$ cat src/rtl/vga_pmod_capture.sv
// vga_pmod_capture: recovers pixel coordinates and colour from a
// TinyVGA PMOD stream by locking free-running counters to sync edges.
module vga_pmod_capture #(
  parameter int H_DISPLAY    = 640,
  parameter int H_SYNC_START = 656,
  parameter int H_TOTAL      = 800,
  parameter int V_DISPLAY    = 480,
  parameter int V_SYNC_START = 490,
  parameter int V_TOTAL      = 525
) (
  input  logic       clk,
  input  logic       reset,
  input  logic [7:0] pmod,
  output logic       pix_valid,
  output logic [9:0] pix_x,
  output logic [9:0] pix_y,
  output logic [1:0] pix_r,
  output logic [1:0] pix_g,
  output logic [1:0] pix_b,
  output logic       frame_start,
  output logic       locked,
  output logic       h_err,
  output logic       v_err,
  output logic [7:0] frame_count
);

  localparam logic [9:0] HD  = 10'(H_DISPLAY);
  localparam logic [9:0] HSS = 10'(H_SYNC_START);
  localparam logic [9:0] HT  = 10'(H_TOTAL);
  localparam logic [9:0] VD  = 10'(V_DISPLAY);
  localparam logic [9:0] VSS = 10'(V_SYNC_START);
  localparam logic [9:0] VT  = 10'(V_TOTAL);

  typedef enum logic [1:0] {SEARCH, HLOCK, LOCKED} state_t;

  state_t     state_q, state_d, state_h;
  logic [7:0] s1_q, s1_d;
  logic       hs_prev_q, hs_prev_d;
  logic       vs_prev_q, vs_prev_d;
  logic [9:0] h_q, h_d, v_q, v_d;
  logic [9:0] h_inc, v_inc;
  logic       hs_edge, vs_edge, h_wrap, h_mis, v_mis;
  logic       valid_q, valid_d;
  logic [9:0] x_q, x_d, y_q, y_d;
  logic [1:0] r_q, r_d, g_q, g_d, b_q, b_d;
  logic       fs_q, fs_d;
  logic       herr_q, herr_d, verr_q, verr_d;
  logic [7:0] fcnt_q, fcnt_d;

  always_comb begin
    s1_d      = pmod;
    hs_prev_d = s1_q[7];
    vs_prev_d = s1_q[3];
    hs_edge   = hs_prev_q & ~s1_q[7];
    vs_edge   = vs_prev_q & ~s1_q[3];

    // h_d/v_d are the coordinates of the pixel currently held in S1
    h_wrap = (h_q >= HT - 10'd1);
    h_inc  = h_wrap ? 10'd0 : h_q + 10'd1;
    v_inc  = v_q;
    if (h_wrap && !hs_edge)
      v_inc = (v_q >= VT - 10'd1) ? 10'd0 : v_q + 10'd1;
    h_d = hs_edge ? HSS : h_inc;
    v_d = vs_edge ? VSS : v_inc;

    h_mis = hs_edge && (h_inc != HSS);
    v_mis = (h_d != 10'd0) || (v_inc != VSS);

    // h rule is resolved before the v rule within one cycle
    state_h = state_q;
    herr_d  = 1'b0;
    if (hs_edge) begin
      if (state_q == SEARCH) begin
        state_h = HLOCK;
      end else if (h_mis) begin
        state_h = HLOCK;
        herr_d  = 1'b1;
      end
    end

    state_d = state_h;
    verr_d  = 1'b0;
    if (vs_edge) begin
      if (state_h == HLOCK)
        state_d = LOCKED;
      else if (state_h == LOCKED && v_mis)
        verr_d = 1'b1;
    end

    valid_d = (state_d == LOCKED) && (h_d < HD) && (v_d < VD);
    fs_d    = valid_d && (h_d == 10'd0) && (v_d == 10'd0);
    x_d     = valid_d ? h_d : x_q;
    y_d     = valid_d ? v_d : y_q;
    r_d     = valid_d ? {s1_q[0], s1_q[4]} : r_q;
    g_d     = valid_d ? {s1_q[1], s1_q[5]} : g_q;
    b_d     = valid_d ? {s1_q[2], s1_q[6]} : b_q;
    fcnt_d  = fs_d ? fcnt_q + 8'd1 : fcnt_q;
  end

  always_ff @(posedge clk) begin
    if (reset) begin
      state_q   <= SEARCH;
      s1_q      <= 8'b1000_1000;
      hs_prev_q <= 1'b1;
      vs_prev_q <= 1'b1;
      h_q       <= 10'd0;
      v_q       <= 10'd0;
      valid_q   <= 1'b0;
      x_q       <= 10'd0;
      y_q       <= 10'd0;
      r_q       <= 2'd0;
      g_q       <= 2'd0;
      b_q       <= 2'd0;
      fs_q      <= 1'b0;
      herr_q    <= 1'b0;
      verr_q    <= 1'b0;
      fcnt_q    <= 8'd0;
    end else begin
      state_q   <= state_d;
      s1_q      <= s1_d;
      hs_prev_q <= hs_prev_d;
      vs_prev_q <= vs_prev_d;
      h_q       <= h_d;
      v_q       <= v_d;
      valid_q   <= valid_d;
      x_q       <= x_d;
      y_q       <= y_d;
      r_q       <= r_d;
      g_q       <= g_d;
      b_q       <= b_d;
      fs_q      <= fs_d;
      herr_q    <= herr_d;
      verr_q    <= verr_d;
      fcnt_q    <= fcnt_d;
    end
  end

  assign pix_valid   = valid_q;
  assign pix_x       = x_q;
  assign pix_y       = y_q;
  assign pix_r       = r_q;
  assign pix_g       = g_q;
  assign pix_b       = b_q;
  assign frame_start = fs_q;
  assign locked      = (state_q == LOCKED);
  assign h_err       = herr_q;
  assign v_err       = verr_q;
  assign frame_count = fcnt_q;

endmodule

$ cat config.mk
export PLATFORM = ihp-sg13g2
export DESIGN_NAME = vga_pmod_capture
export DESIGN_NICKNAME = d
export VERILOG_FILES = /design/src/rtl/vga_pmod_capture.sv
export SDC_FILE = /design/constraint.sdc
export NUM_CORES = 1
export LEC_CHECK = 0
export ABC_AREA = 1
export ABC_CLOCK_PERIOD_IN_PS = 4100
export BUFFER_PORTS_ARGS = -buffer_cell sg13g2_buf_2
export CORE_MARGIN = 24
export CORE_UTILIZATION = 50
export CTS_BUF_LIST = sg13g2_buf_8 sg13g2_buf_16
export DETAILED_ROUTE_END_ITERATION = 8
export PLACE_DENSITY = 0.84
export SLEW_MARGIN = 5
export SYNTH_ARGS = -nofsm -noshare
export SYNTH_HDL_FRONTEND = slang
export SYNTH_SLANG_ARGS = --single-unit
$ cat constraint.sdc
create_clock -name clk -period 4.1 [get_ports clk]
set_clock_uncertainty 0.2 [all_clocks]
set_input_delay 0.205 -clock clk [delete_from_list [all_inputs] [get_ports clk]]
set_output_delay 0.205 -clock clk [all_outputs]
set_load 0.01 [all_outputs]
==> flow_summary.yaml, run 1 <==
run_status:
  outcome: "finished, violations left"
  violations: "max-fanout violations"
timing:
  timing.final.crit_share: 0.691
  report.final.slew_viol_count: 0
  setup_tns_ps: 0
  timing_hold_violations_final: 0
  clock.fmax_mhz: 353
  finalWorstPathRequiredPeriod_ps: 2830
  finalSetupViolations: 0
  maxSlewHeadroom: 0.905
  grt_setup_unrepaired: "false"
  fanout_violations: 1
  worst-slew-pin-transition_ps: 238
layout:
  utilization: 0.684
  finalNetCount: 567
  drive_above_1_share: 0.138
  diodes: 0
  filler_cell_count: 555
  syn2layout_area_growth_pct: 29.3
worst_setup_path:
  worst-endpoint-required_ps: 4060
  class_of_the_most_critical_setup_path: "flop to flop"
  ff2ff_setup_slack_ps: 1270
  reg2reg_to: "pix_x[6]$_SDFFE_PP0P_"
  critical_path.endpoint_type: "flop"
  reg2regPathDepth: 23
  cp.arrival_ps: 2790
  worst_setup_sp_type: "flop"
  worstPathMaxFanout: 8
  rr_startpoint: "h_q[1]$_SDFF_PP0_"
hold_path:
  min_from: "s1_q[5]$_SDFF_PP0_"
  hold_class: "flop to flop"
  timing.hold.worst_path_depth: 2
  min_to: "pix_g[0]$_SDFFE_PP0P_"
clock_tree:
  cts_buffer_depth: 2
  cts.root.buffer_cell: "buf_8"
  clkTransAtPathRegs_ps: 30
  post-cts-setup-buffer-count: 0
  cts-buffers-inserted: 17
  clkSinkCount: 70
  cts_htree_levels: 4
  insertion_delay_ps: 290
  tritoncts_clock_tree: "built"
floorplanning:
  fp.coreArea_mm2: 0.0118
  number_of_top_level_pins: 49
  die-width_um: 160
  start_util: 0.529
  tapcell.inserted: 0
  die_height_um: 160
  fp-row-count: 28
  floorplan.die_area_mm2: 0.0255
pwr:
  powerDensity_mw_per_mm2: 235
  power.static_leakage_uw: 0.287
  irDropWorstVdd_v: 0.00408
  fin_total_pwr_uw: 1890
global_routing:
  grt_max_degree: 17
  vias_in_the_first_global_route: 2967
  global_route.usage.total: 0.0634
  overflow: 0
  antenna_found_initial: 0
  wire_length_of_the_first_global_routing_pass_mm: 18.4
yosys:
  yosys.area_share.xor_xnor: 0.00931
  synth-seq-cells: 70
  synth_sequential_area_ratio: 0.550
  netlist_area_mm2: 0.00624
  yosys_warnings: 1
  post_synth_mux_area_share: 0
  dominant_combinational_cell_family_by_area_after_synthesis: "simple AND/OR/NAND/NOR gates"
  ys_top_cells_by_area: "dfrbpq_1 (55%), nand2_1 (8.3%), nor2_1 (6.3%)"
  synth.lib_cells_used.distinct: 25
  synth.avg_cell_area_um2: 15.3
  synth_top_area_cell: "dfrbpq_1"
  synthCells: 408
  synth_compound_area_frac: 0.0937
  post_synth_and_or_nand_nor_area_fraction: 0.275
  netlist.area_leader.share: 0.550
placed_design:
  routability_cong: 0.498
  number_of_buffers_inserted_by_port_buffering: 48
  dp_hpwl_mm: 8.79
detailed_routing:
  metal4WireLength_um: 394
  wirelength_mm: 11.4
  metal3_routed_wirelength_mm: 4.83
  dr.pass1.iters: 4
  number_of_drc_violations_after_detailed_routing: 0
  wirelength_metal2_mm: 6.20
  via_per_inst: 5.25
  drtAntennaViolNets: 0
  avgRoutedWirePerCell_um: 20.2
  drt_iter0_drc: 223
  route.vias.total: 2969
job:
  drv_cap: 0
[worst max-delay path, cell delays in order (launching register included)]
cell and delay (ps):
dfrbpq_1 190, nand2_2 70, nor2b_2 70, nand2_1 120, nor2b_1 100, nand3_1 130
nor2_1 120, nand2_1 90, a21oi_1 130, inv_1 50, nor2_1 70, a21oi_1 60
nor2_1 80, inv_1 50, nand2_1 60, nand2_1 70, nor2_1 70, nand2_1 70
nor2_2 160, buf_1 210, buf_1 180, buf_1 190, o21ai_1 90, a21oi_1 80
[through the flow]
step / setup slack, ps / hold slack [ps] / cell area [um^2] / cells
after global routing: 934 / 84.9 / 8070 / 565
after floorplan: 2060 / 55.6 / 6740 / 477
after global placement: 1520 / 62.5 / 7120 / 529
final: 1270 / 71.9 / 8070 / 565
after CTS: 1280 / 73.5 / 8070 / 565
after detailed placement: 1310 / 65.7 / 7120 / 529
[flip-flops by register name (all words and copies together), names as in the netlist, 2 cells and up]
| name | flops |
|---|---|
| s1_q | 8 |
| pix_g | 2 |
| h_q | 10 |
| pix_b | 2 |
| frame_count | 8 |
| pix_x | 10 |
| state_q | 2 |
| pix_y | 10 |
| v_q | 10 |
| pix_r | 2 |
[worst max-delay path by stage]
stage / start / end / slack (ps)
after floorplan: h_q[1]$_SDFF_PP0_ / frame_count[4]$_SDFFE_PP0P_ / 2060
after global placement: h_q[1]$_SDFF_PP0_ / pix_x[3]$_SDFFE_PP0P_ / 1520
after detailed placement: h_q[1]$_SDFF_PP0_ / pix_x[5]$_SDFFE_PP0P_ / 1310
after CTS: h_q[0]$_SDFF_PP0_ / pix_x[6]$_SDFFE_PP0P_ / 1280
after global routing: h_q[1]$_SDFF_PP0_ / pix_g[0]$_SDFFE_PP0P_ / 930
final: h_q[1]$_SDFF_PP0_ / pix_x[6]$_SDFFE_PP0P_ / 1270
[per-layer routing]
| metal | track usage | vias up | share of wire |
|---|---|---|---|
| Metal1 | - | 1589 | - |
| Metal2 | 0.166 | 1301 | 0.54 |
| Metal3 | 0.0956 | 79 | 0.42 |
| Metal4 | 0 | 0 | 0.034 |
| Metal5 | 0 | - | 0 |
[power breakdown]
part           total, uW  switching (uW)  internal (uW)
clock                831             241            590
combinational       93.1            57.6           35.4
sequential           969            10.5            958
total               1890             309           1580
[Yosys cell counts (all sizes together)]
master / number
a21o: 1
a21oi: 36
and2: 1
and3: 1
buf: 16
dfrbpq: 70
inv: 44
nand2: 74
nand2b: 10
nand3: 33
nand4: 3
nor2: 59
nor2b: 21
nor3: 6
nor4: 1
o21ai: 27
tiehi: 1
xnor2: 4
[logic make-up (layout without fill, tap and decap cells)]
group           after synthesis  in the layout
xor+xnor                      4              4
other cells                   1             70
compound gates               64             64
flops                        70             70
buf+inv                      60            148
simple gates                209            209
[timing repair]
action                                 CTS  global route
endpoints found under the hold margin   11             0
hold buffers                             9             0
gates resized for setup                  0             0
[final cells by class]
type	instances	area [um^2]	area share
clock inverter	10	54.4	0.00675
tie	70	508	0.0630
sequential	70	3430	0.425
timing repair buffer	77	728	0.0902
multi-input combinational	277	2360	0.292
inverter	44	243	0.0301
clock buffer	17	749	0.0929
[layout by cell type, fill, tap and decap left out, types with 2 or more instances in the layout]
| cell | Yosys | routed |
|---|---|---|
| nand2_1 | 71 | 71 |
| dfrbpq_1 | 70 | 70 |
| tiehi | 1 | 70 |
| nor2_1 | 54 | 54 |
| inv_1 | 42 | 52 |
| buf_2 | 3 | 48 |
| a21oi_1 | 36 | 36 |
| nand3_1 | 33 | 33 |
| o21ai_1 | 27 | 27 |
| nor2b_1 | 20 | 20 |
| buf_1 | 8 | 20 |
| buf_16 | 0 | 16 |
| nand2b_1 | 10 | 10 |
| dlygate4sd3_1 | 0 | 9 |
| nor2_2 | 5 | 5 |
| xnor2_1 | 4 | 4 |
| nor3_1 | 4 | 4 |
| nand2_2 | 3 | 3 |
| nand4_1 | 3 | 3 |
| inv_2 | 2 | 2 |
| nor3_2 | 2 | 2 |
Note: power is estimated with default switching activity, not from simulation.
==> inputs of run 2 (changes only) <==
--- a/config.mk
+++ b/config.mk
@@ -6,13 +6,13 @@
 export NUM_CORES = 1
 export LEC_CHECK = 0
 export ABC_AREA = 1
-export ABC_CLOCK_PERIOD_IN_PS = 4100
+export ABC_CLOCK_PERIOD_IN_PS = 2600
 export BUFFER_PORTS_ARGS = -buffer_cell sg13g2_buf_2
 export CORE_MARGIN = 24
 export CORE_UTILIZATION = 50
 export CTS_BUF_LIST = sg13g2_buf_8 sg13g2_buf_16
 export DETAILED_ROUTE_END_ITERATION = 8
-export PLACE_DENSITY = 0.84
+export PLACE_DENSITY = 0.86
 export SLEW_MARGIN = 5
 export SYNTH_ARGS = -nofsm -noshare
 export SYNTH_HDL_FRONTEND = slang
==> constraint.sdc (replaced) <==
create_clock -name clk -period 2.6 [get_ports clk]
set_clock_uncertainty 0.2 [all_clocks]
set_input_delay 0.13 -clock clk [delete_from_list [all_inputs] [get_ports clk]]
set_output_delay 0.13 -clock clk [all_outputs]
set_load 0.01 [all_outputs]
==> run 2 against run 1 <==
Against the previous run:
- the run still ends with max-fanout violations unresolved
- fmax is 9.1% higher
- count of clock-buffer cells in the layout stayed put
- power rose by 59%
- cell count up 5.8%
- critical path depth decreased by 4
- hold slack about the same
- global-route usage rose by 0.33 points
- sequential share of layout area decreased by 2.4 points
- design area increased by 6.2%
- combinational power grew 93%
==> flow_summary.yaml, run 2 (synthesized netlist as in run 1, its figures left out) <==
run_status:
  outcome: "finished, violations left"
  violations: "max-fanout violations"
timing:
  finalSetupViolations: 0
  fanout_violations: 1
  timing.final.crit_share: 0.999
  maxSlewHeadroom: 0.877
  report.final.slew_viol_count: 0
  timing_hold_violations_final: 0
  grt_setup_unrepaired: "true"
  worst-slew-pin-transition_ps: 308
  postLayoutSetupSlackWorst_ps: 2.23
  clock.fmax_mhz: 385
  finalWorstPathRequiredPeriod_ps: 2600
layout:
  ff_latch_area_mm2: 0.00343
  finalNetCount: 600
  final-instance-count-excl-fill: 598
  drive_above_1_share: 0.174
  multi_input_area_mm2: 0.00241
  utilization: 0.727
  layout_commonest_cell: "tiehi"
  layout.cells.most_common_list: "tiehi (70), dfrbpq_1 (68), nand2_1 (65), inv_1 (52), nor2_1 (51)"
  diodes: 0
  syn2layout_area_growth_pct: 37.3
  filler_cell_count: 484
  final_design_area_no_fill_mm2: 0.00857
job:
  drv_cap: 0
detailed_routing:
  drt_iter0_drc: 266
  drtAntennaViolNets: 0
  avgRoutedWirePerCell_um: 22.6
  number_of_drc_violations_after_detailed_routing: 0
  via_per_inst: 5.45
  dr.pass1.iters: 5
  wirelength_mm: 13.5
  route.vias.total: 3260
worst_setup_path:
  class_of_the_most_critical_setup_path: "flop to flop"
  worstPathMaxFanout: 6
  critical_path.endpoint_type: "flop"
  cp.arrival_ps: 2560
  worst-endpoint-required_ps: 2560
  worst_setup_sp_type: "flop"
floorplanning:
  tapcell.inserted: 0
  fp.coreArea_mm2: 0.0118
  number_of_top_level_pins: 49
  fp-row-count: 28
  die-width_um: 160
  floorplan.die_area_mm2: 0.0255
  die_height_um: 160
  start_util: 0.529
clock_tree:
  cts-buffers-inserted: 17
  tritoncts_clock_tree: "built"
  cts.root.buffer_cell: "buf_8"
  cts_buffer_depth: 2
  clkSinkCount: 70
  cts_htree_levels: 4
  clkTransAtPathRegs_ps: 30
  insertion_delay_ps: 290
placed_design:
  numPlacedInstances: 529
  routability_cong: 0.494
  dp_hpwl_mm: 9.18
  number_of_buffers_inserted_by_port_buffering: 48
  dpl_worst_slack_ps: 55.1
  placed_cell_area_mm2: 0.00717
global_routing:
  wire_length_of_the_first_global_routing_pass_mm: 19.5
  overflow: 0
  global_route.usage.total: 0.0667
  antenna_found_initial: 0
  grt_max_degree: 17
  vias_in_the_first_global_route: 3083
pwr:
  fin_total_pwr_uw: 3020
  powerDensity_mw_per_mm2: 352
  irDropWorstVdd_v: 0.00345
  power.static_leakage_uw: 0.273
hold_path:
  hold_class: "flop to flop"
run 2: final timing paths:
| kind | start | end | slack (ps) | depth (start not counted) |
|---|---|---|---|---|
| max | h_q[0]$_SDFF_PP0_ | pix_y[0]$_SDFFE_PP0P_ | 2 | 19 |
| min | s1_q[6]$_SDFF_PP0_ | pix_b[0]$_SDFFE_PP0P_ | 70 | 2 |
| max reg2reg | h_q[0]$_SDFF_PP0_ | pix_y[0]$_SDFFE_PP0P_ | 2 | 19 |
| min reg2reg | s1_q[6]$_SDFF_PP0_ | pix_b[0]$_SDFFE_PP0P_ | 70 | 2 |
run 2: per-layer routing:
layer   vias to the layer above  wire length [um]  global-route usage
Metal5                        -                 6                   0
Metal4                        2               895             0.00210
Metal3                      142              5230              0.0967
Metal2                     1453              7370               0.178
Metal1                     1663                 -                   -
run 2: timing repair:
action,in CTS,in global routing
endpoints found under the setup margin,0,36
resized for setup,0,26
hold buffers,15,0
endpoints found under the hold margin,21,0
setup buffers,0,28
run 2: final cells by class:
cell class / instances / share of cell area
Clock buffer: 17 / 0.0875
Sequential cell: 70 / 0.401
Clock inverter: 10 / 0.00635
Tie cell: 70 / 0.0593
Multi-Input combinational cell: 277 / 0.281
Timing Repair Buffer: 110 / 0.136
Inverter: 44 / 0.0284
run 2: critical path: stages (launching register included):
cell and delay [ps]:
dfrbpq_2 190, nand2_2 70, nor2b_2 80, nand3_1 100, nand3_1 100, nand4_1 230, nor3_2 170, nand3_1 130
buf_4 110, nor2_2 60, nand3_1 170, nand2_2 80, nor2_2 40, nor2_2 90, nor2_2 60, nor2_2 210
buf_8 150, buf_1 90, o21ai_1 80, a21oi_1 80
run 2: report_power, final:
group / total (uW) / internal, uW / switching [uW]
logic: 180 / 77.6 / 103
registers: 1530 / 1510 / 17.1
clock network: 1310 / 930 / 376
run 2: stage by stage:
step / setup TNS, ps / hold WS [ps]
floorplan: 0 / 20.1
global placement: 0 / 58.4
detailed placement: 0 / 63.1
CTS: 0 / 71.5
global route: -5530 / 91.3
finish: 0 / 72.1
